Note: the PDK is modified. The flow below ran on IHP SG13G2 with a modified .lib file, in which the cells' delays, pin capacitances and power were randomly rescaled. The results are therefore not those of the original IHP SG13G2. The other PDK files (.lef, .gds, wire RC) are unchanged.

`config.mk`:
```
export PLATFORM = ihp-sg13g2
export DESIGN_NAME = mem_port_arbiter_flat
export DESIGN_NICKNAME = d
export VERILOG_FILES = /design/src/rtl/mem_port_arbiter_if.sv /design/src/rtl/mem_port_arbiter.sv /design/src/flat_wrapper.sv
export SDC_FILE = /design/constraint.sdc
export NUM_CORES = 1
export LEC_CHECK = 0
export ABC_CLOCK_PERIOD_IN_PS = 1000
export BUFFER_PORTS_ARGS = -buffer_cell sg13g2_buf_2
export CAP_MARGIN = 20
export CORE_MARGIN = 20
export CORE_UTILIZATION = 47
export CTS_BUF_LIST = sg13g2_buf_4
export CTS_CLUSTER_SIZE = 6
export DETAILED_ROUTE_END_ITERATION = 10
export HOLD_SLACK_MARGIN = 0.06
export LIB_FILES = /design/modified/sg13g2_stdcell_typ_1p20V_25C.lib
export MAX_ROUTING_LAYER = Metal4
export PLACE_DENSITY = 0.8
export RECOVER_POWER = 25
export SETUP_SLACK_MARGIN = 0.3
export SYNTH_ARGS = -nofsm -noshare
export SYNTH_HDL_FRONTEND = slang
export SYNTH_SLANG_ARGS = --single-unit
```
`constraint.sdc`:
```
create_clock -name clk -period 1 [get_ports clk]
set_input_delay 0.1 -clock clk [delete_from_list [all_inputs] [get_ports clk]]
set_output_delay 0.1 -clock clk [all_outputs]
set_load 0.005 [all_outputs]
```
`src/rtl/mem_port_arbiter_if.sv`:
```
`default_nettype none
// ============================================================================
// Module   : mem_port_arbiter_if
// Brief    : Bundle of the fetch (F), load/store (D) and memory (M) handshake
//            signals shared between the memory port arbiter and its neighbours.
//            master = arbiter view, slave = requesters + memory view.
// Revision : 1.0 - initial release
// ============================================================================
interface mem_port_arbiter_if #(
    parameter int ADDR_W = 10,
    parameter int DATA_W = 32
);
    // fetch requester
    logic              f_en;
    logic              f_we;
    logic [ADDR_W-1:0] f_addr;
    logic [DATA_W-1:0] f_di;
    logic [DATA_W-1:0] f_do;
    logic              f_ack;
    logic              f_err;
    // load/store requester
    logic              d_en;
    logic              d_we;
    logic [ADDR_W-1:0] d_addr;
    logic [DATA_W-1:0] d_di;
    logic [DATA_W-1:0] d_do;
    logic              d_ack;
    logic              d_err;
    // memory side
    logic              m_en;
    logic              m_we;
    logic [ADDR_W-1:0] m_addr;
    logic [DATA_W-1:0] m_di;
    logic [DATA_W-1:0] m_do;
    logic              m_ack;
    // status
    logic [1:0]        grant;
    logic              busy;

    modport master (
        input  f_en, f_we, f_addr, f_di,
        input  d_en, d_we, d_addr, d_di,
        input  m_do, m_ack,
        output f_do, f_ack, f_err,
        output d_do, d_ack, d_err,
        output m_en, m_we, m_addr, m_di,
        output grant, busy
    );

    modport slave (
        output f_en, f_we, f_addr, f_di,
        output d_en, d_we, d_addr, d_di,
        output m_do, m_ack,
        input  f_do, f_ack, f_err,
        input  d_do, d_ack, d_err,
        input  m_en, m_we, m_addr, m_di,
        input  grant, busy
    );
endinterface
`default_nettype wire

```
`src/rtl/mem_port_arbiter.sv`:
```
`default_nettype none
// ============================================================================
// Module   : mem_port_arbiter
// Brief    : Round-robin arbiter sharing one memory port between the fetch (F)
//            and load/store (D) requesters. Holds a registered memory request
//            until m_ack, returns a one-cycle ack, and force-completes with an
//            error after TIMEOUT cycles without m_ack (TIMEOUT=0 disables).
// Revision : 1.0 - initial release
// ============================================================================
module mem_port_arbiter #(
    parameter int ADDR_W  = 10,
    parameter int DATA_W  = 32,
    parameter int TIMEOUT = 256,
    parameter int TMR_W   = 16
) (
    input  logic                clk,
    input  logic                reset,
    mem_port_arbiter_if.master  bus
);

    typedef enum logic [1:0] {
        IDLE    = 2'd0,
        ACCESS  = 2'd1,
        RELEASE = 2'd2
    } state_t;

    // Last watchdog value before forced completion; guarded so TIMEOUT=0
    // does not underflow (the watchdog is disabled in that case anyway).
    localparam bit                TIMEOUT_EN = (TIMEOUT != 0);
    localparam int                LAST_INT   = TIMEOUT_EN ? (TIMEOUT - 1) : 0;
    localparam logic [TMR_W-1:0]  TMR_LAST   = LAST_INT[TMR_W-1:0];
    localparam logic [TMR_W-1:0]  TMR_ONE    = {{(TMR_W-1){1'b0}}, 1'b1};

    state_t            state,    state_nxt;
    logic              m_en,     m_en_nxt;
    logic              m_we,     m_we_nxt;
    logic [ADDR_W-1:0] m_addr,   m_addr_nxt;
    logic [DATA_W-1:0] m_di,     m_di_nxt;
    logic [DATA_W-1:0] f_do,     f_do_nxt;
    logic [DATA_W-1:0] d_do,     d_do_nxt;
    logic              f_ack,    f_ack_nxt;
    logic              d_ack,    d_ack_nxt;
    logic              f_err,    f_err_nxt;
    logic              d_err,    d_err_nxt;
    logic [1:0]        grant,    grant_nxt;
    logic              busy,     busy_nxt;
    logic              last_d,   last_d_nxt;   // 1: D was granted last
    logic [TMR_W-1:0]  wdog,     wdog_nxt;

    logic              pick_d;
    logic              done;
    logic              timed_out;

    // D wins when it is the only requester, or on a tie when F went last.
    assign pick_d    = bus.d_en && (!bus.f_en || !last_d);
    // Real m_ack always beats the watchdog in the same cycle.
    assign timed_out = TIMEOUT_EN && (wdog == TMR_LAST) && !bus.m_ack;
    assign done      = bus.m_ack || timed_out;

    // Next-state and next-output computation; every register defaults to hold.
    always_comb begin
        state_nxt  = state;
        m_en_nxt   = m_en;
        m_we_nxt   = m_we;
        m_addr_nxt = m_addr;
        m_di_nxt   = m_di;
        f_do_nxt   = f_do;
        d_do_nxt   = d_do;
        f_ack_nxt  = f_ack;
        d_ack_nxt  = d_ack;
        f_err_nxt  = f_err;
        d_err_nxt  = d_err;
        grant_nxt  = grant;
        last_d_nxt = last_d;
        wdog_nxt   = wdog;

        unique case (state)
            IDLE: begin
                m_en_nxt = 1'b0;
                if (bus.f_en || bus.d_en) begin
                    m_en_nxt   = 1'b1;
                    m_we_nxt   = pick_d ? bus.d_we   : bus.f_we;
                    m_addr_nxt = pick_d ? bus.d_addr : bus.f_addr;
                    m_di_nxt   = pick_d ? bus.d_di   : bus.f_di;
                    grant_nxt  = pick_d ? 2'b10 : 2'b01;
                    last_d_nxt = pick_d;
                    wdog_nxt   = '0;
                    state_nxt  = ACCESS;
                end
            end
            ACCESS: begin
                wdog_nxt = wdog + TMR_ONE;
                if (done) begin
                    m_en_nxt  = 1'b0;
                    state_nxt = RELEASE;
                    if (grant[0]) begin
                        f_do_nxt  = bus.m_ack ? bus.m_do : '0;
                        f_ack_nxt = 1'b1;
                        f_err_nxt = !bus.m_ack;
                    end else begin
                        d_do_nxt  = bus.m_ack ? bus.m_do : '0;
                        d_ack_nxt = 1'b1;
                        d_err_nxt = !bus.m_ack;
                    end
                end
            end
            RELEASE: begin
                f_ack_nxt = 1'b0;
                d_ack_nxt = 1'b0;
                f_err_nxt = 1'b0;
                d_err_nxt = 1'b0;
                grant_nxt = 2'b00;
                state_nxt = IDLE;
            end
            default: begin
                m_en_nxt  = 1'b0;
                grant_nxt = 2'b00;
                state_nxt = IDLE;
            end
        endcase

        busy_nxt = (state_nxt != IDLE);
    end

    // State and output registers; reset abandons any in-flight access.
    always_ff @(posedge clk) begin
        if (reset) begin
            state  <= IDLE;
            m_en   <= 1'b0;
            m_we   <= 1'b0;
            m_addr <= '0;
            m_di   <= '0;
            f_do   <= '0;
            d_do   <= '0;
            f_ack  <= 1'b0;
            d_ack  <= 1'b0;
            f_err  <= 1'b0;
            d_err  <= 1'b0;
            grant  <= 2'b00;
            busy   <= 1'b0;
            last_d <= 1'b1;
            wdog   <= '0;
        end else begin
            state  <= state_nxt;
            m_en   <= m_en_nxt;
            m_we   <= m_we_nxt;
            m_addr <= m_addr_nxt;
            m_di   <= m_di_nxt;
            f_do   <= f_do_nxt;
            d_do   <= d_do_nxt;
            f_ack  <= f_ack_nxt;
            d_ack  <= d_ack_nxt;
            f_err  <= f_err_nxt;
            d_err  <= d_err_nxt;
            grant  <= grant_nxt;
            busy   <= busy_nxt;
            last_d <= last_d_nxt;
            wdog   <= wdog_nxt;
        end
    end

    assign bus.m_en   = m_en;
    assign bus.m_we   = m_we;
    assign bus.m_addr = m_addr;
    assign bus.m_di   = m_di;
    assign bus.f_do   = f_do;
    assign bus.d_do   = d_do;
    assign bus.f_ack  = f_ack;
    assign bus.d_ack  = d_ack;
    assign bus.f_err  = f_err;
    assign bus.d_err  = d_err;
    assign bus.grant  = grant;
    assign bus.busy   = busy;

endmodule
`default_nettype wire

```
`src/flat_wrapper.sv`:
```
// flat-port wrapper written by rule: the top's interface ports become plain ports
module mem_port_arbiter_flat 
#(
    parameter int ADDR_W  = 10,
    parameter int DATA_W  = 32,
    parameter int TIMEOUT = 256,
    parameter int TMR_W   = 16
)
  (clk, reset, bus_f_en, bus_f_we, bus_f_addr, bus_f_di, bus_d_en, bus_d_we, bus_d_addr, bus_d_di, bus_m_do, bus_m_ack, bus_f_do, bus_f_ack, bus_f_err, bus_d_do, bus_d_ack, bus_d_err, bus_m_en, bus_m_we, bus_m_addr, bus_m_di, bus_grant, bus_busy);
  mem_port_arbiter_if #(.ADDR_W(ADDR_W), .DATA_W(DATA_W)) bus_i ();
  input  logic clk;
  input  logic reset;
  input wire logic [$bits(bus_i.f_en)-1:0] bus_f_en;
  input wire logic [$bits(bus_i.f_we)-1:0] bus_f_we;
  input wire logic [$bits(bus_i.f_addr)-1:0] bus_f_addr;
  input wire logic [$bits(bus_i.f_di)-1:0] bus_f_di;
  input wire logic [$bits(bus_i.d_en)-1:0] bus_d_en;
  input wire logic [$bits(bus_i.d_we)-1:0] bus_d_we;
  input wire logic [$bits(bus_i.d_addr)-1:0] bus_d_addr;
  input wire logic [$bits(bus_i.d_di)-1:0] bus_d_di;
  input wire logic [$bits(bus_i.m_do)-1:0] bus_m_do;
  input wire logic [$bits(bus_i.m_ack)-1:0] bus_m_ack;
  output wire logic [$bits(bus_i.f_do)-1:0] bus_f_do;
  output wire logic [$bits(bus_i.f_ack)-1:0] bus_f_ack;
  output wire logic [$bits(bus_i.f_err)-1:0] bus_f_err;
  output wire logic [$bits(bus_i.d_do)-1:0] bus_d_do;
  output wire logic [$bits(bus_i.d_ack)-1:0] bus_d_ack;
  output wire logic [$bits(bus_i.d_err)-1:0] bus_d_err;
  output wire logic [$bits(bus_i.m_en)-1:0] bus_m_en;
  output wire logic [$bits(bus_i.m_we)-1:0] bus_m_we;
  output wire logic [$bits(bus_i.m_addr)-1:0] bus_m_addr;
  output wire logic [$bits(bus_i.m_di)-1:0] bus_m_di;
  output wire logic [$bits(bus_i.grant)-1:0] bus_grant;
  output wire logic [$bits(bus_i.busy)-1:0] bus_busy;
  assign bus_i.f_en = bus_f_en;
  assign bus_i.f_we = bus_f_we;
  assign bus_i.f_addr = bus_f_addr;
  assign bus_i.f_di = bus_f_di;
  assign bus_i.d_en = bus_d_en;
  assign bus_i.d_we = bus_d_we;
  assign bus_i.d_addr = bus_d_addr;
  assign bus_i.d_di = bus_d_di;
  assign bus_i.m_do = bus_m_do;
  assign bus_i.m_ack = bus_m_ack;
  assign bus_f_do = bus_i.f_do;
  assign bus_f_ack = bus_i.f_ack;
  assign bus_f_err = bus_i.f_err;
  assign bus_d_do = bus_i.d_do;
  assign bus_d_ack = bus_i.d_ack;
  assign bus_d_err = bus_i.d_err;
  assign bus_m_en = bus_i.m_en;
  assign bus_m_we = bus_i.m_we;
  assign bus_m_addr = bus_i.m_addr;
  assign bus_m_di = bus_i.m_di;
  assign bus_grant = bus_i.grant;
  assign bus_busy = bus_i.busy;
  mem_port_arbiter #(.ADDR_W(ADDR_W), .DATA_W(DATA_W), .TIMEOUT(TIMEOUT), .TMR_W(TMR_W)) u_core (.clk(clk), .reset(reset), .bus(bus_i));
endmodule
```
`ihp-sg13g2_excerpts/config.mk`:
```
# From ihp-sg13g2/config.mk (excerpt)
# A value set with ?= is a default, which the design's own settings replace.
export DONT_USE_CELLS += \
sg13g2_lgcp_1 \
sg13g2_sighold \
sg13g2_slgcp_1 \
sg13g2_dfrbp_2
export MIN_ROUTING_LAYER    ?= Metal2
export MAX_ROUTING_LAYER    ?= Metal5
```
`ihp-sg13g2_excerpts/tech.lef`:
```
# From ihp-sg13g2/lef/sg13g2_tech.lef (excerpt)
LAYER Metal2
  TYPE ROUTING ;
  DIRECTION VERTICAL ;
  PITCH 0.48 ;
  WIDTH 0.20 ;
END Metal2
LAYER Metal3
  TYPE ROUTING ;
  DIRECTION HORIZONTAL ;
  PITCH 0.42 ;
  WIDTH 0.20 ;
END Metal3
LAYER Metal4
  TYPE ROUTING ;
  DIRECTION VERTICAL ;
  PITCH 0.48 ;
  WIDTH 0.20 ;
END Metal4
LAYER Metal5
  TYPE ROUTING ;
  DIRECTION HORIZONTAL ;
  PITCH 0.42 ;
  WIDTH 0.20 ;
END Metal5
# From ihp-sg13g2/lef/sg13g2_stdcell.lef (excerpt)
SITE CoreSite
  CLASS CORE ;
  SIZE 0.48 BY 3.78 ;
END CoreSite
```
`ihp-sg13g2_excerpts/setRC.tcl`:
```
# From ihp-sg13g2/setRC.tcl (excerpt)
# kohm/um and pF/um, for estimates until the routed wires are extracted.
set_layer_rc -layer Metal2 -resistance 2.53519E-03 -capacitance 1.69121E-04
set_layer_rc -layer Metal3 -resistance 1.54329E-03 -capacitance 1.82832E-04
set_layer_rc -layer Metal4 -resistance 6.31424E-04 -capacitance 1.66454E-04
set_layer_rc -layer Metal5 -resistance 6.84051E-04 -capacitance 8.57431E-05
set_wire_rc -signal -resistance 2.07259E-03 -capacitance 1.73072E-04
set_wire_rc -clock -resistance 2.48603E-03 -capacitance 1.44812E-04
```
`ihp-sg13g2_excerpts/modified/cells.lib`:
```
/* modified .lib: these are not the original PDK's values */
/* An excerpt, not the whole library; the values are the modified ones that the flow read. It holds,
   for a selection of cell families, the type with the most instances after synthesis of the first
   run. It also covers part of the worst setup path after synthesis of the first run. Delay tables
   are given for some arcs of that path, cut to the rows and columns near its slews and loads. Of an
   arc's conditions, only those that set its delay on the path are kept. Further tables are
   examples, with their first few index points only. Other cells, attributes and tables are omitted.
   */
/* /design/modified/sg13g2_stdcell_typ_1p20V_25C.lib (modified) */
library (sg13g2_stdcell_typ_1p20V_25C) {
  delay_model : table_lookup;
  capacitive_load_unit (1,pf);
  leakage_power_unit : "1pW";
  time_unit : "1ns";
  voltage_unit : "1V";
  input_threshold_pct_fall : 50;
  input_threshold_pct_rise : 50;
  nom_voltage : 1.2;
  output_threshold_pct_fall : 50;
  output_threshold_pct_rise : 50;
  slew_lower_threshold_pct_fall : 20;
  slew_lower_threshold_pct_rise : 20;
  slew_upper_threshold_pct_fall : 80;
  slew_upper_threshold_pct_rise : 80;
  power_lut_template (POWER_7x7ds1) {
    variable_1 : input_transition_time;
    variable_2 : total_output_net_capacitance;
  }
  lu_table_template (TIMING_DELAY_7x7ds1) {
    variable_1 : input_net_transition;
    variable_2 : total_output_net_capacitance;
  }
  power_lut_template (passive_POWER_7x1ds1) {
    variable_1 : input_transition_time;
  }
  cell (sg13g2_a21oi_1) {
    area : 9.072;
    cell_leakage_power : 188.887;
    pin (Y) {
      direction : "output";
      function : "!((A1*A2)+B1)";
      internal_power () {
        related_pin : "B1";
        rise_power (POWER_7x7ds1) {
          index_1 ("0.0186, 0.0966");
          index_2 ("0.001, 0.0234");
          values ( \
            "0.00156539, 0.00187772", \
            "0.0015239, 0.00170401" \
          );
        }
      }
    }
    pin (A1) {
      direction : "input";
      capacitance : 0.00385782;
    }
    pin (A2) {
      direction : "input";
      capacitance : 0.00390335;
    }
    pin (B1) {
      direction : "input";
      capacitance : 0.00368421;
    }
  }
  cell (sg13g2_a221oi_1) {
    area : 14.5152;
    pin (Y) {
      direction : "output";
      function : "!((A1*A2)+(B1*B2)+C1)";
      timing () {
        related_pin : "B1";
        timing_sense : negative_unate;
        timing_type : combinational;
        when : "(A1 * !A2 * B2 * !C1)";
        cell_rise (TIMING_DELAY_7x7ds1) {
          index_1 ("0.0186, 0.0966, 0.174");
          index_2 ("0.001, 0.0234");
          values ( \
            "0.116431, 0.361403", \
            "0.148968, 0.397659", \
            "0.172735, 0.429339" \
          );
        }
      }
    }
    pin (A1) {
      direction : "input";
      capacitance : 0.00379718;
    }
    pin (A2) {
      direction : "input";
      capacitance : 0.00384316;
    }
    pin (B1) {
      direction : "input";
      capacitance : 0.0037434;
    }
    pin (B2) {
      direction : "input";
      capacitance : 0.00386636;
    }
    pin (C1) {
      direction : "input";
      capacitance : 0.00365555;
    }
  }
  cell (sg13g2_and2_1) {
    area : 9.072;
    cell_leakage_power : 110.088;
    pin (X) {
      direction : "output";
      function : "(A*B)";
      timing () {
        related_pin : "A";
        timing_sense : positive_unate;
        timing_type : combinational;
        cell_rise (TIMING_DELAY_7x7ds1) {
          index_1 ("0.0186, 0.0966");
          index_2 ("0.001, 0.0234, 0.039");
          values ( \
            "0.0769051, 0.156695, 0.207391", \
            "0.114245, 0.195164, 0.245772" \
          );
        }
      }
    }
    pin (A) {
      direction : "input";
      capacitance : 0.00244086;
    }
    pin (B) {
      direction : "input";
      capacitance : 0.00243468;
    }
  }
  cell (sg13g2_buf_1) {
    area : 7.2576;
    cell_leakage_power : 163.269;
    pin (X) {
      direction : "output";
      function : "A";
    }
    pin (A) {
      direction : "input";
      capacitance : 0.00215022;
    }
  }
  cell (sg13g2_buf_4) {
    area : 14.5152;
    pin (X) {
      direction : "output";
      function : "A";
      timing () {
        related_pin : "A";
        timing_sense : positive_unate;
        timing_type : combinational;
        cell_fall (TIMING_DELAY_7x7ds1) {
          index_1 ("0.0186, 0.0966");
          index_2 ("0.001, 0.0936");
          values ( \
            "0.0393401, 0.079787", \
            "0.0629024, 0.103985" \
          );
        }
      }
    }
    pin (A) {
      direction : "input";
      capacitance : 0.00351704;
    }
  }
  cell (sg13g2_dfrbpq_1) {
    area : 48.9888;
    cell_leakage_power : 505.411;
    pin (Q) {
      direction : "output";
      function : "IQ";
      timing () {
        related_pin : "CLK";
        timing_sense : non_unate;
        timing_type : rising_edge;
        cell_rise (TIMING_DELAY_7x7ds1) {
          index_1 ("0.0186, 0.0966, 0.174");
          index_2 ("0.001, 0.0234, 0.039");
          values ( \
            "0.129739, 0.183891, 0.219844", \
            "0.160923, 0.215553, 0.251601", \
            "0.182228, 0.236757, 0.272797" \
          );
        }
      }
    }
    pin (CLK) {
      direction : "input";
      capacitance : 0.00315744;
      internal_power () {
        rise_power (passive_POWER_7x1ds1) {
          index_1 ("0.0186, 0.0966");
          values ( \
            "0.0115991, 0.0111935" \
          );
        }
      }
    }
    pin (D) {
      direction : "input";
      capacitance : 0.00161837;
    }
    pin (RESET_B) {
      direction : "input";
      capacitance : 0.00579879;
    }
    ff (IQ,IQN) {
      clear : "RESET_B'";
      clocked_on : "CLK";
      next_state : "D";
    }
  }
  cell (sg13g2_inv_1) {
    area : 5.4432;
    cell_leakage_power : 102.695;
    pin (Y) {
      direction : "output";
      function : "!(A)";
      timing () {
        related_pin : "A";
        timing_sense : negative_unate;
        timing_type : combinational;
        cell_rise (TIMING_DELAY_7x7ds1) {
          index_1 ("0.0186, 0.0966");
          index_2 ("0.001, 0.0234");
          values ( \
            "0.0152179, 0.0628237", \
            "0.0294767, 0.0942605" \
          );
        }
      }
    }
    pin (A) {
      direction : "input";
      capacitance : 0.00372769;
    }
  }
  cell (sg13g2_mux2_1) {
    area : 18.144;
    cell_leakage_power : 298.07;
    pin (X) {
      direction : "output";
      function : "(!S*A0)+(S*A1)";
      timing () {
        related_pin : "A0";
        timing_sense : positive_unate;
        timing_type : combinational;
        cell_rise (TIMING_DELAY_7x7ds1) {
          index_1 ("0.0186, 0.0966, 0.174");
          index_2 ("0.001, 0.0234, 0.039");
          values ( \
            "0.0730967, 0.138437, 0.179507", \
            "0.105955, 0.171603, 0.212762", \
            "0.128315, 0.194789, 0.236081" \
          );
        }
      }
    }
    pin (A0) {
      direction : "input";
      capacitance : 0.00280836;
    }
    pin (A1) {
      direction : "input";
      capacitance : 0.00291346;
    }
    pin (S) {
      direction : "input";
      capacitance : 0.00510081;
    }
  }
  cell (sg13g2_nand2_1) {
    area : 7.2576;
    cell_leakage_power : 134.868;
    pin (Y) {
      direction : "output";
      function : "!(A*B)";
      internal_power () {
        related_pin : "B";
        rise_power (POWER_7x7ds1) {
          index_1 ("0.0186, 0.0966, 0.174");
          index_2 ("0.001, 0.0234");
          values ( \
            "0.00237851, 0.00255841", \
            "0.00219249, 0.00239242", \
            "0.00233435, 0.00231723" \
          );
        }
      }
    }
    pin (A) {
      direction : "input";
      capacitance : 0.00386715;
    }
    pin (B) {
      direction : "input";
      capacitance : 0.00399068;
    }
  }
  cell (sg13g2_nand4_1) {
    area : 10.8864;
    pin (Y) {
      direction : "output";
      function : "!(A*B*C*D)";
      timing () {
        related_pin : "B";
        timing_sense : negative_unate;
        timing_type : combinational;
        cell_fall (TIMING_DELAY_7x7ds1) {
          index_1 ("0.0186, 0.0966, 0.174");
          index_2 ("0.001, 0.0234");
          values ( \
            "0.0641009, 0.224278", \
            "0.0873941, 0.253103", \
            "0.103982, 0.280436" \
          );
        }
      }
    }
    pin (A) {
      direction : "input";
      capacitance : 0.00384718;
    }
    pin (B) {
      direction : "input";
      capacitance : 0.00403386;
    }
    pin (C) {
      direction : "input";
      capacitance : 0.00405895;
    }
    pin (D) {
      direction : "input";
      capacitance : 0.00401912;
    }
  }
  cell (sg13g2_nor2_1) {
    area : 7.2576;
    cell_leakage_power : 74.6312;
    pin (Y) {
      direction : "output";
      function : "!(A+B)";
    }
    pin (A) {
      direction : "input";
      capacitance : 0.00349678;
    }
    pin (B) {
      direction : "input";
      capacitance : 0.00335692;
    }
  }
  cell (sg13g2_nor4_2) {
    area : 21.7728;
    pin (Y) {
      direction : "output";
      function : "!(A+B+C+D)";
      timing () {
        related_pin : "B";
        timing_sense : negative_unate;
        timing_type : combinational;
        cell_rise (TIMING_DELAY_7x7ds1) {
          index_1 ("0.174, 0.3294");
          index_2 ("0.001, 0.0468");
          values ( \
            "0.103799, 0.300399", \
            "0.119724, 0.328585" \
          );
        }
      }
    }
    pin (A) {
      direction : "input";
      capacitance : 0.00662271;
    }
    pin (B) {
      direction : "input";
      capacitance : 0.00657473;
    }
    pin (C) {
      direction : "input";
      capacitance : 0.00652287;
    }
    pin (D) {
      direction : "input";
      capacitance : 0.00636407;
    }
  }
  cell (sg13g2_o21ai_1) {
    area : 9.072;
    cell_leakage_power : 168.431;
    pin (Y) {
      direction : "output";
      function : "!((A1+A2)*B1)";
      timing () {
        related_pin : "A2";
        timing_sense : negative_unate;
        timing_type : combinational;
        cell_fall (TIMING_DELAY_7x7ds1) {
          index_1 ("0.0966, 0.174, 0.3294");
          index_2 ("0.001, 0.0234");
          values ( \
            "0.0531808, 0.14343", \
            "0.0639806, 0.168004", \
            "0.0767565, 0.207578" \
          );
        }
      }
    }
    pin (A1) {
      direction : "input";
      capacitance : 0.00428187;
    }
    pin (A2) {
      direction : "input";
      capacitance : 0.00424256;
    }
    pin (B1) {
      direction : "input";
      capacitance : 0.00407623;
    }
  }
  cell (sg13g2_or4_1) {
    area : 14.5152;
    cell_leakage_power : 206.021;
    pin (X) {
      direction : "output";
      function : "(A+B+C+D)";
      timing () {
        related_pin : "A";
        timing_sense : positive_unate;
        timing_type : combinational;
        cell_rise (TIMING_DELAY_7x7ds1) {
          index_1 ("0.0186, 0.0966, 0.174");
          index_2 ("0.001, 0.0234");
          values ( \
            "0.0628215, 0.127588", \
            "0.102886, 0.16751", \
            "0.130571, 0.196343" \
          );
        }
      }
    }
    pin (A) {
      direction : "input";
      capacitance : 0.00341596;
    }
    pin (B) {
      direction : "input";
      capacitance : 0.00329624;
    }
    pin (C) {
      direction : "input";
      capacitance : 0.00325299;
    }
    pin (D) {
      direction : "input";
      capacitance : 0.00314462;
    }
  }
  cell (sg13g2_tiehi) {
    area : 7.2576;
    cell_leakage_power : 78.3892;
    pin (L_HI) {
      direction : "output";
      function : "1";
    }
  }
  cell (sg13g2_xor2_1) {
    area : 14.5152;
    cell_leakage_power : 242.11;
    pin (X) {
      direction : "output";
      function : "(A^B)";
      timing () {
        related_pin : "A";
        timing_sense : non_unate;
        timing_type : combinational;
        cell_rise (TIMING_DELAY_7x7ds1) {
          index_1 ("0.0186, 0.0966, 0.174");
          index_2 ("0.001, 0.0234");
          values ( \
            "0.0599007, 0.19448", \
            "0.0890864, 0.228242", \
            "0.106947, 0.256663" \
          );
        }
      }
    }
    pin (A) {
      direction : "input";
      capacitance : 0.0053431;
    }
    pin (B) {
      direction : "input";
      capacitance : 0.00477612;
    }
  }
}
```
The following results are with the modified .lib, not the original.
### After elaboration in Yosys (flattened, before gate mapping)

Cells that the tools add are included.

* output and inout bits: 115
* logic and storage cells: 73
* bits in registers: 134

* reductions and logical operators: 20
* add/subtract/negate cells: 1
* muxes and demuxes: 27
* bitwise logic cells: 3
* equality and inequality tests: 7

Operators by type and width (count)
* 32-bit two-way mux: 2
* 16-bit case mux with 2 select lines: 1
* 16-bit by 1-bit adder with 16-bit output (second input constant): 1
* 16-bit by 8-bit equality test with 1-bit output (second input constant): 1
* 16-bit two-way mux: 1
* 3-bit AND reduction: 4
* 1-bit two-way mux: 11
* 10-bit two-way mux: 1
* 2-bit two-way mux: 4
* 1-bit case mux with 2 select lines: 4
* 2-bit case mux with 2 select lines: 2
* 2-bit AND reduction: 4
* 2-bit by 1-bit != test with 1-bit output (second input constant): 3
* 2-bit nonzero test: 3
* 1-bit zero test: 3
* 1-bit logical OR: 3
* 1-bit NOT: 3
* 1-bit case mux with 3 select lines: 1
* 2-bit by 1-bit equality test with 1-bit output (second input constant): 1
* 2-bit equality test (second input constant): 1
* 1-bit logical AND: 2
* 2-bit zero test: 1
* 2-bit != test (second input constant): 1

### Depth between registers and ports, before layout

Gate-level depths: netlist of the first run.

* depth in word-level cells: 6
* mapped depth: 10

### Worst setup path after synthesis of the first run

No wires, ideal clock.

* kind: reg2reg
* from: register u_core.wdog[0]
* to: register u_core.d_err (netlist: u_core.bus.d_err)
* clock period less this slack: 1.034 ns
* arrival time: 0.913 ns
* stages on the path, launching flop included: 8
* path buffers: 3
* setup time: 0.121 ns
* setup slack: -0.034 ns
* path through: dfrbpq_1 buf_16 nand4_1 nor4_2 o21ai_1 buf_4 buf_16 a221oi_1

* word-level cells in the longest chain between the ends: 5

Ends and longest elaborated chain
* start, declared: line mem_port_arbiter.sv:48 `logic [TMR_W-1:0] wdog, wdog_nxt;`
* start signal, assigned: line mem_port_arbiter.sv:158 `wdog <= wdog_nxt;`
* 16-bit by 8-bit equality test with 1-bit output: line mem_port_arbiter.sv:57 `assign timed_out = TIMEOUT_EN && (wdog == TMR_LAST) && !bus.m_ack;`
* 1-bit logical AND: line mem_port_arbiter.sv:57
* 1-bit logical OR: line mem_port_arbiter.sv:58 `assign done = bus.m_ack || timed_out;`
* 2-bit by 1-bit != test with 1-bit output (no source line)
* 3-bit AND reduction (no source line)
* end signal, assigned: line mem_port_arbiter.sv:154 `d_err <= d_err_nxt;`
* end, declared: line mem_port_arbiter.sv:44 `logic d_err, d_err_nxt;`

No other way between the ends.
A chain may end at the register's enable or synchronous reset.

### Worst setup path in the final report of the first run

* from: register u_core.wdog[3]
* to: register u_core.wdog[13]

* word-level cells in the longest chain between the ends: 2

Ends and longest elaborated chain
* 16-bit by 1-bit adder with 16-bit output: line mem_port_arbiter.sv:92 `wdog_nxt = wdog + TMR_ONE;`
* 16-bit case mux with 2 select lines: line mem_port_arbiter.sv:77 `unique case (state)`

No other way between the ends.

### Cells and area after synthesis of the first run, for the excerpt's cell types

Instances and area
* dfrbpq_1: count 134, area of all instances 6564.5 um^2
* nand2_1: count 127, area of all instances 921.7 um^2
* a21oi_1: count 118, area of all instances 1070.5 um^2
* buf_1: count 46, area of all instances 333.8 um^2
* nor2_1: count 23, area of all instances 166.9 um^2
* o21ai_1: count 12, area of all instances 108.9 um^2
* buf_4: count 10, area of all instances 145.2 um^2
* inv_1: count 8, area of all instances 43.5 um^2
* nand4_1: count 6, area of all instances 65.3 um^2
* nor4_2: count 2, area of all instances 43.5 um^2
* a221oi_1: count 2, area of all instances 29.0 um^2
* or4_1: count 2, area of all instances 29.0 um^2
* xor2_1: count 2, area of all instances 29.0 um^2
* and2_1: count 2, area of all instances 18.1 um^2
* mux2_1: count 1, area of all instances 18.1 um^2
* tiehi: count 1, area of all instances 7.3 um^2
* types not in the excerpt (15): count 143, area of all instances 1491.6 um^2
* all cells: count 639, area of all instances 11086.1 um^2

### Cell delays on the worst setup path before layout of the first run

No wires, ideal clock.

* kind: reg2reg
* clock arrival at the launching flip-flop: 0.0000 ns

Arcs
* dfrbpq_1: timing arc CLK -> Q, edge in and out rise -> rise, input transition 0.0000 ns, load 0.0165 pF, cell delay 0.1596 ns, output arrival 0.1596 ns
* buf_16: timing arc A -> X, edge in and out rise -> rise, input transition 0.0635 ns, load 0.0241 pF, cell delay 0.0518 ns, output arrival 0.2114 ns
* nand4_1: timing arc B -> Y, edge in and out rise -> fall, input transition 0.0139 ns, load 0.0232 pF, cell delay 0.2213 ns, output arrival 0.4328 ns
* nor4_2: timing arc B -> Y, edge in and out fall -> rise, input transition 0.2540 ns, load 0.0159 pF, cell delay 0.1779 ns, output arrival 0.6106 ns
* o21ai_1: timing arc A2 -> Y, edge in and out rise -> fall, input transition 0.1447 ns, load 0.0034 pF, cell delay 0.0703 ns, output arrival 0.6809 ns
* buf_4: timing arc A -> X, edge in and out fall -> fall, input transition 0.0462 ns, load 0.0380 pF, cell delay 0.0639 ns, output arrival 0.7449 ns
* buf_16: timing arc A -> X, edge in and out fall -> fall, input transition 0.0277 ns, load 0.0384 pF, cell delay 0.0467 ns, output arrival 0.7916 ns
* a221oi_1: timing arc B1 -> Y, edge in and out fall -> rise, input transition 0.0148 ns, load 0.0016 pF, cell delay 0.1215 ns, output arrival 0.9130 ns

* arrival time: 0.9130 ns
* data required time: 0.8793 ns
* setup slack: -0.0337 ns

The following results are with the modified .lib, not the original.
==> summary.md, run 1 <==
| Metric | Value |
|---|---|
| P&R area growth vs syn | `74.7%` |
| RSZ-0062 raised after global routing | `yes` |
| Most frequent cells after synthesis | `dfrbpq_1 (134), nand2_1 (127), a21oi_1 (118)` |
| Share of the synthesized area in the top cell type | `59.2%` |
| CP endpoint kind | `flip-flop` |
| Required time worst endpoint | `1.11 ns` |
| Synthesized flop and latch total | `134` |
| Tmin final | `1.13 ns` |
| Run status | `complete, but fails checks` |
| Layout cell share with drive strength beyond 1 | `45.4%` |
| Area leader, netlist | `dfrbpq_1` |
| CTS Buf Count | `49` |
| Row cnt | `39` |
| Initial DRC Count | `1244` |
| GRT Overall Usage | `18.8%` |
| Metal2 Wirelength | `24200 um` |
| Worst hold path class | `primary input to flip-flop` |
| Die Span Y | `194 um` |
| Pins over their fanout limit | `1` |
| Grt total ovfl | `0` |
| Warnings from Yosys | `1` |
| Placer Congestion | `0.618` |
| PwrDens | `762 nW/um2` |
| Post-Place Cells | `1054` |
| Hold Vio Cnt, Final | `0` |
| Tightest Pin Transition | `0.236 ns` |
| Critical path type | `flip-flop to flip-flop` |
| Root Buffer | `buf_4` |
| Clk slew on worst S/H paths | `0.03 ns` |
| Static leakage | `0.599 uW` |
| Syn Inst Count | `639` |
| Sequential area share after synthesis | `59.2%` |
| Max-Cap Viols | `0` |
| HPWL after DPL | `23000 um` |
| Top post-synthesis cells by area | `dfrbpq_1 (59%), a21oi_1 (9.7%), nand2_1 (8.3%), nand3_1 (5.6%), a22oi_1 (4.4%)` |
| Pre-antenna DRT Iters | `5` |
| Top Ports | `238` |
| DR vias/cell | `6.86` |
| Via count | `8695` |
| Initial antenna violation count | `0` |
| Mapped cell area | `11100 um2` |
| Rel. slew slack | `90.6%` |
| Layout Utilization | `85.8%` |
| Worst Setup Start Kind | `flip-flop` |
| Worst-path maximum fanout | `3` |
| Most numerous cell in the Yosys netlist | `dfrbpq_1` |
| Port-buffer cells | `237` |
| Avg Inst Size Synth | `17.4 um2` |
| Full die area | `37500 um2` |
| Die width | `194 um` |
| Worst vdd ir | `39.6 mV` |
| Clock Skew | `0.0166 ns` |
| Num tapcells | `0` |
| Post-DRT Antenna Nets | `0` |
| Final wirelength | `50300 um` |
| Finish-stage setup viols | `51` |
| WL per Instance | `39.7 um` |
| Largest net degree at the start of global routing | `17` |
| Failing checks | `max-fanout violations, negative setup slack` |
| Final #Nets | `1386` |
| Worst-Skew Late Latency | `0.24 ns` |
| Clock sinks | `134` |
| Metal4 routed wirelength | `9190 um` |
| H-tree levels | `5` |
| Netlist cell types | `31` |
| Vias in the first global route | `7305` |
| Fmax | `888 MHz` |
| Ys flop type | `dfrbpq_1` |
| Drc violations | `0` |
| Final Instance Count excl. Fillers | `1267` |
| First-pass GRT wire length | `56500 um` |
| Starting Density | `49.1%` |
| Clock buffer depth | `3` |
| Core area | `22600 um2` |
| Period Utilization, post-route | `113%` |
| Final WS setup | `-0.126 ns` |
| Worst EP arrival | `1.24 ns` |
| Number of max-slew violations in the final report | `0` |
| Ant diodes | `0` |
| CTS tree | `done` |
| Metal3 wire len | `16900 um` |
==> critical path, cell delays in order (launching register included) <==
cell	delay, ns
dfrbpq_1	0.16
nand4_1	0.15
buf_2	0.09
buf_8	0.05
nor4_2	0.12
nand3_1	0.15
buf_2	0.08
or2_1	0.10
a22oi_1	0.11
==> final cells by class <==
class / count / area (um2)
sequential: 134 / 6580
timing repair buffer: 499 / 6210
multi-input combinational: 437 / 4760
fill: 553 / 3200
tie: 134 / 973
clock buffer: 55 / 798
inverter: 8 / 43.5
==> through the flow <==
stage               power (uW)  hold slack, ns  setup slack (ns)  cell area (um2)  setup TNS (ns)
finish                   14800          0.0945            -0.126            19400          -0.925
global route             15000          0.0781            -0.180            19400           -2.77
CTS                      13800          0.0605            0.0482            18100               0
detailed placement        9430           0.237          -0.00160            14600        -0.00160
global placement          9400           0.238            0.0379            14600               0
floorplan                 8830           0.215          -0.00365            12400        -0.00917
==> cell usage in the layout, fill, tap and decap left out, types with 8 or more instances in the layout <==
master           n
dfrbpq_1       125
nor2_2          13
inv_1            8
a21oi_1         34
nand2_2         84
a21oi_2         84
dfrbpq_2         9
o21ai_1         12
buf_2          249
buf_4           63
nand2_1         43
buf_16          20
tiehi          134
nor2_1          11
buf_1          108
a22oi_1         45
nand3_1         68
dlygate4sd3_1   75
buf_8           39
==> layer usage <==
layer   vias to the layer above  global-route usage (%)  part of all wire, %
Metal1                     3460                       -                    -
Metal2                     4217                    37.8                   48
Metal3                     1018                    16.7                   34
Metal4                        0                    2.59                   18
Metal5                        -                       -                    0
==> worst paths after layout <==
kind	endpoint	from	cells after the start	slack, ns
max	u_core.wdog[13]	u_core.wdog[3]	8	-0.13
min	u_core.bus.m_di[20]	reset	3	0.09
max reg2reg	u_core.wdog[13]	u_core.wdog[3]	8	-0.13
min reg2reg	u_core.bus.f_do[24]	u_core.bus.f_do[24]	2	0.27
==> registers in the layout, indices dropped and copies added, names as in the netlist <==
register / cells
u_core.bus.f_err: 1
u_core.bus.grant: 2
u_core.bus.m_di: 32
u_core.bus.m_we: 1
u_core.bus.d_err: 1
u_core.wdog: 16
u_core.bus.m_en: 1
u_core.bus.d_do: 32
u_core.bus.f_do: 32
u_core.bus.busy: 1
u_core.state: 2
u_core.bus.m_addr: 10
u_core.bus.d_ack: 1
u_core.last_d: 1
u_core.bus.f_ack: 1
==> power breakdown <==
| part | internal (uW) | switching, uW |
|---|---|---|
| combinational | 1290 | 1180 |
| sequential | 8000 | 139 |
| clock | 2340 | 1810 |
| total | 11600 | 3130 |
==> cells by family (layout without fill, tap and decap cells) <==
logic type	after synthesis	after routing	share of synthesized area [%]
AO/OA/AOI/OAI	177	177	15.3
XOR/XNOR	3	3	0.393
buffers and inverters	67	562	5.74
flip-flops	134	134	59.2
multiplexers	1	1	0.164
other	1	134	0.0655
AND/OR/NAND/NOR	256	256	19.1
==> what timing repair did <==
item	in CTS	in global routing
gates cloned	0	0
setup endpoints to repair	133	133
setup buffers	50	33
gates resized for setup	179	143
hold endpoints to repair	91	5
hold buffers	72	3
pin swaps	86	88
(Power assumes the default switching activity.)
==> run 2: changes to the inputs <==
--- a/config.mk
+++ b/config.mk
@@ -17,7 +17,6 @@
 export LIB_FILES = /design/modified/sg13g2_stdcell_typ_1p20V_25C.lib
 export MAX_ROUTING_LAYER = Metal4
 export PLACE_DENSITY = 0.8
-export RECOVER_POWER = 25
 export SETUP_SLACK_MARGIN = 0.3
 export SYNTH_ARGS = -nofsm -noshare
 export SYNTH_HDL_FRONTEND = slang
The following results are with the modified .lib, not the original.
==> run 2 against run 1 <==
The flow still finishes with violations (max-fanout violations, negative setup slack). Non-clock buffer count stayed put. Via count is 0.43% higher. Utilization is 0.27 points higher. Die area is the same. Clock skew shrank 0.0010 ns. Maximum frequency down 2.5%. Combinational power about the same. Sequential share of layout area fell by 0.10 points. Global-route usage stayed put. Critical path type unchanged. Highest routed layer unchanged.
==> summary.md, run 2 (synthesis gave the netlist of run 1 again) <==
| Metric | Value |
|---|---|
| Num tapcells | `0` |
| DR vias/cell | `6.89` |
| Worst-path maximum fanout | `3` |
| H-tree levels | `5` |
| Fill cells | `524` |
| Commonest non-fill, non-tap cells in the layout | `buf_2 (282), tiehi (134), dfrbpq_1 (125)` |
| Via count | `8732` |
| Metal2 usage | `37.8%` |
| WL per Instance | `39.7 um` |
| Full die area | `37500 um2` |
| Ant diodes | `0` |
| Rel. slew slack | `91.1%` |
| GRT busiest layer | `Metal2` |
| Period Utilization, post-route | `115%` |
| CP endpoint kind | `flip-flop` |
| Setup TNS | `-0.781 ns` |
| Number of max-slew violations in the final report | `0` |
| Vias in the first global route | `7305` |
| GRT Overall Usage | `18.8%` |
| Finish-stage setup viols | `47` |
| Die Span Y | `194 um` |
| PwrDens | `761 nW/um2` |
| Core area | `22600 um2` |
| Worst Setup Start Kind | `flip-flop` |
| Post-placement cell area | `14600 um2` |
| Final WS setup | `-0.154 ns` |
| Run status | `complete, but fails checks` |
| Top Ports | `238` |
| Metal4 GRT Util | `2.59%` |
| Grt total ovfl | `0` |
| Final Instance Count excl. Fillers | `1267` |
| Final wirelength | `50300 um` |
| Fmax | `867 MHz` |
| Layout cell share with drive strength beyond 1 | `48.0%` |
| Final Power | `14800 uW` |
| Clock Skew | `0.0156 ns` |
| Failing checks | `max-fanout violations, negative setup slack` |
| RSZ-0062 raised after global routing | `yes` |
| Worst vdd ir | `40.0 mV` |
| Hold_ws | `0.0913 ns` |
| Final #Nets | `1386` |
| Initial antenna violation count | `0` |
| Static leakage | `0.602 uW` |
| Pins over their fanout limit | `1` |
| Row cnt | `39` |
| Tightest Pin Transition | `0.224 ns` |
| Worst hold path class | `primary input to flip-flop` |
| Initial DRC Count | `1114` |
| Starting Density | `49.1%` |
| CTS Buf Count | `49` |
| Drc violations | `0` |
| Clk slew on worst S/H paths | `0.03 ns` |
| Tmin final | `1.15 ns` |
| Clock buffer depth | `3` |
| HPWL after DPL | `23000 um` |
| Critical path type | `flip-flop to flip-flop` |
| Placer Congestion | `0.618` |
| Worst-Skew Late Latency | `0.24 ns` |
| Post-Place Cells | `1054` |
| Clock sinks | `134` |
| Post-DRT Antenna Nets | `0` |
| Pre-antenna DRT Iters | `6` |
| Design Area, Final | `19400 um2` |
| Largest regs | `u_core.bus.d_do: 32 flops, u_core.bus.f_do: 32 flops, u_core.bus.m_di: 32 flops` |
| GR Util Metal3 | `16.7%` |
| Die width | `194 um` |
| Worst EP arrival | `1.27 ns` |
| Max-Cap Viols | `0` |
| Hold Vio Cnt, Final | `0` |
| P&R area growth vs syn | `75.2%` |
| Port-buffer cells | `237` |
| Root Buffer | `buf_4` |
| First-pass GRT wire length | `56500 um` |
| CTS tree | `done` |
| Most common cell after layout, fill and taps aside | `buf_2` |
| Required time worst endpoint | `1.11 ns` |
| Largest net degree at the start of global routing | `17` |
| Worst R2R Setup Slack | `-0.15 ns` |
==> run 2: cell count changes in the layout (fill, tap and decap cells not counted) <==
cell | previous run | this run
buf_1 | 108 | 75
buf_2 | 249 | 282
==> run 2: layout make-up <==
| cell class | instances | area, um2 | area share [%] |
|---|---|---|---|
| flip-flops and latches | 134 | 6580 | 33.9 |
| multi-input cells | 437 | 4760 | 24.5 |
| repair buffers | 499 | 6270 | 32.3 |
| tie cells | 134 | 973 | 5.01 |
| clock buffers | 55 | 798 | 4.11 |
| inverters | 8 | 43.5 | 0.224 |
==> run 2: what timing repair did <==
item	in CTS	in global routing
hold endpoints to repair	91	5
setup buffers	50	33
pin swaps	86	88
resized for setup	179	143
hold buffers	72	3
gates cloned	0	0
setup endpoints to repair	133	133
==> run 2: power breakdown <==
| part | switching (uW) | internal (uW) |
|---|---|---|
| registers | 141 | 8000 |
| logic | 1180 | 1320 |
| clock network | 1820 | 2340 |
==> run 2: metal layers <==
layer / part of all wire [%] / up-vias / wire length (um)
Metal5: 0 / - / 0
Metal4: 19 / 0 / 9440
Metal3: 34 / 1069 / 16900
Metal2: 48 / 4195 / 24000
Metal1: - / 3468 / -
==> run 2: worst paths after layout <==
check,from,to,cells after the start
min,reset,u_core.bus.m_di[20],3
max reg2reg,u_core.wdog[3],u_core.wdog[13],8
max,u_core.wdog[3],u_core.wdog[13],8
min reg2reg,u_core.bus.f_do[24],u_core.bus.f_do[24],2
==> run 2: metrics by stage <==
step / worst slack [ns] / utilization, %
after floorplan: -0.00365 / -
after global placement: 0.0379 / 64.8
after detailed placement: -0.00160 / 64.8
after CTS: 0.0482 / 80.2
after global routing: -0.180 / 86.1
final: -0.154 / 86.1
==> run 2: critical path: stages (launching register included) <==
cell and delay, ns:
dfrbpq_1 0.16, nand4_1 0.15, buf_2 0.09, buf_8 0.05
nor4_2 0.13, nand3_1 0.16, buf_2 0.08, or2_1 0.10
a22oi_1 0.11
==> run 3: changes to the inputs <==
--- a/config.mk
+++ b/config.mk
@@ -16,7 +16,7 @@
 export HOLD_SLACK_MARGIN = 0.06
 export LIB_FILES = /design/modified/sg13g2_stdcell_typ_1p20V_25C.lib
 export MAX_ROUTING_LAYER = Metal4
-export PLACE_DENSITY = 0.8
+export PLACE_DENSITY = 0.89
 export SETUP_SLACK_MARGIN = 0.3
 export SYNTH_ARGS = -nofsm -noshare
 export SYNTH_HDL_FRONTEND = slang
The following results are with the modified .lib, not the original.
==> run 3 against run 2 <==
The run still ends with max-fanout violations, negative setup slack unresolved. Global-route usage rose by 3.5 points. Maximum frequency fell by 15%. Wire length rose by 16%. Via count increased by 7.1%. Final area rose by 3.7%. Utilization up 3.2 points. Critical path depth unchanged. Largest cell class is now buffers.
==> summary.md, run 3 (synthesis gave the netlist of run 1 again) <==
| Metric | Value |
|---|---|
| Run status | `complete, but fails checks` |
| Failing checks | `max-fanout violations, negative setup slack` |
| Pins over their fanout limit | `1` |
| CP endpoint kind | `flip-flop` |
| Period Utilization, post-route | `136%` |
| Pre-antenna DRT Iters | `5` |
| CTS tree | `done` |
| Largest net degree at the start of global routing | `17` |
| RR Endpoint | `u_core.bus.m_addr[8]` |
| Tmin final | `1.36 ns` |
| Final #Nets | `1416` |
| Sw frac | `22.7%` |
| CTS Buf Count | `49` |
| Most common cell after layout, fill and taps aside | `buf_2` |
| Reg2reg path depth | `8` |
| Worst vdd ir | `30.8 mV` |
| Clk slew on worst S/H paths | `0.03 ns` |
| Hold Vio Cnt, Final | `0` |
| FF-to-FF Start | `u_core.state[1]` |
| H-tree levels | `5` |
| Num tapcells | `0` |
| Clock sinks | `134` |
| Finish-stage setup viols | `98` |
| Worst EP arrival | `1.43 ns` |
| Static leakage | `0.583 uW` |
| Vias in the first global route | `7874` |
| Largest regs | `u_core.bus.d_do: 32 flops, u_core.bus.f_do: 32 flops, u_core.bus.m_di: 32 flops` |
| GRT Overall Usage | `22.4%` |
| Worst R2R Setup Slack | `-0.36 ns` |
| Clock Skew | `0.0161 ns` |
| Root Buffer | `buf_4` |
| WHS Endpoint | `u_core.bus.d_do[29]` |
| Tightest Pin Transition | `0.378 ns` |
| Number of max-slew violations in the final report | `0` |
| RSZ-0062 raised after global routing | `yes` |
| Row cnt | `39` |
| Worst hold path class | `primary input to flip-flop` |
| Initial antenna violation count | `0` |
| Starting Density | `49.1%` |
| Worst-Skew Late Latency | `0.24 ns` |
| Ant diodes | `0` |
| Top Ports | `238` |
| Hold path cells | `3` |
| Final WS setup | `-0.358 ns` |
| Final Power | `15300 uW` |
| Clock buffer depth | `3` |
| Max-Cap Viols | `0` |
| Clock share of power | `28.3%` |
| Die Span Y | `194 um` |
| WL per Instance | `45.1 um` |
| P&R area growth vs syn | `81.7%` |
| Die width | `194 um` |
| HPWL after DPL | `23400 um` |
| Placer Congestion | `0.621` |
| Sw Pwr | `3470 uW` |
| PwrDens | `760 nW/um2` |
| Port-buffer cells | `237` |
| Rel. slew slack | `84.9%` |
| Core area | `22600 um2` |
| Final wirelength | `58500 um` |
| Post-DRT Antenna Nets | `0` |
| DR vias/cell | `7.21` |
| Critical path type | `flip-flop to flip-flop` |
| Commonest non-fill, non-tap cells in the layout | `buf_2 (286), tiehi (134), dfrbpq_1 (120)` |
| Required time worst endpoint | `1.08 ns` |
| Worst Setup Start Kind | `flip-flop` |
| Design Area, Final | `20100 um2` |
| Setup TNS | `-13.59 ns` |
| Fmax | `737 MHz` |
| Worst-path maximum fanout | `8` |
| Layout cell share with drive strength beyond 1 | `48.9%` |
| Post-placement cell area | `14600 um2` |
| Internal power | `11800 uW` |
| Initial DRC Count | `1691` |
| Register share of total power | `53.3%` |
| First-pass GRT wire length | `65900 um` |
| Hold Crit Start | `bus_m_do[29]` |
| Drc violations | `0` |
| Via count | `9351` |
| Grt total ovfl | `0` |
| Full die area | `37500 um2` |
| Combinational power share | `18.5%` |
[run 3: changes by cell type in the layout (fill, tap and decap cells not counted), moves of 4 or more]
cell      delta
dfrbpq_1     -5
buf_2        +4
dfrbpq_2     +5
buf_8        +9
buf_1        +8
buf_16       +9
nand2_2      -7
nand2_1      +7
[run 3: how the worst max path moves through the flow]
stage / from / endpoint / slack, ns / depth (start not counted)
after floorplan: u_core.wdog[0] / u_core.bus.d_err / -0.004 / 7
after global placement: u_core.wdog[3] / u_core.bus.d_do[14] / 0.04 / 8
after detailed placement: u_core.wdog[3] / u_core.bus.f_err / -0.02 / 6
after CTS: u_core.wdog[8] / u_core.bus.f_err / 0.03 / 5
after global routing: u_core.state[1] / u_core.bus.m_addr[8] / -0.46 / 8
final: u_core.state[1] / u_core.bus.m_addr[8] / -0.36 / 8
[run 3: critical path, cell delays in order (launching register included)]
cell and delay [ns]:
dfrbpq_2 0.16, buf_2 0.05, or3_1 0.15, buf_8 0.06
buf_16 0.05, buf_16 0.05, buf_4 0.05, a22oi_1 0.31
a21oi_1 0.31
[run 3: final cells by class]
| class | instances | area (um2) |
|---|---|---|
| multi-input cells | 437 | 4760 |
| inverters | 8 | 43.5 |
| tie cells | 134 | 973 |
| flip-flops and latches | 134 | 6590 |
| repair buffers | 529 | 6980 |
| clock buffers | 55 | 798 |
| fillers | 415 | 2430 |
[run 3: stage by stage]
stage	hold slack (ns)	std cells	utilization, %	setup WS, ns
after floorplan	0.215	772	-	-0.00365
after global placement	0.218	1049	64.6	0.0388
after detailed placement	0.223	1049	64.6	-0.0188
after CTS	0.0602	1249	83.0	0.0280
after global routing	0.0583	1297	89.2	-0.464
final	0.0670	1297	89.2	-0.358
[run 3: timing repair]
item | CTS | global route
hold buffers | 72 | 1
endpoints found under the setup margin | 130 | 133
pin swaps | 115 | 85
gates resized for setup | 240 | 137
setup buffers | 73 | 47
hold endpoints to repair | 85 | 1
[run 3: layer usage]
| layer | up-vias | track usage [%] | wire length (um) |
|---|---|---|---|
| Metal4 | 0 | 4.17 | 11900 |
| Metal3 | 1355 | 19.0 | 20600 |
| Metal2 | 4486 | 44.9 | 26000 |
| Metal1 | 3510 | - | - |
| Metal5 | - | - | 0 |
[run 3: power groups by stage]
stage | logic [uW] | clock network (uW) | registers (uW)
2_1_floorplan | 686 | 0 | 8150
3_3_place_gp | 1240 | 0 | 8150
3_5_place_dp | 1270 | 0 | 8160
4_1_cts | 2100 | 3850 | 8120
5_1_grt | 2890 | 4460 | 8150
6_report | 2830 | 4330 | 8150
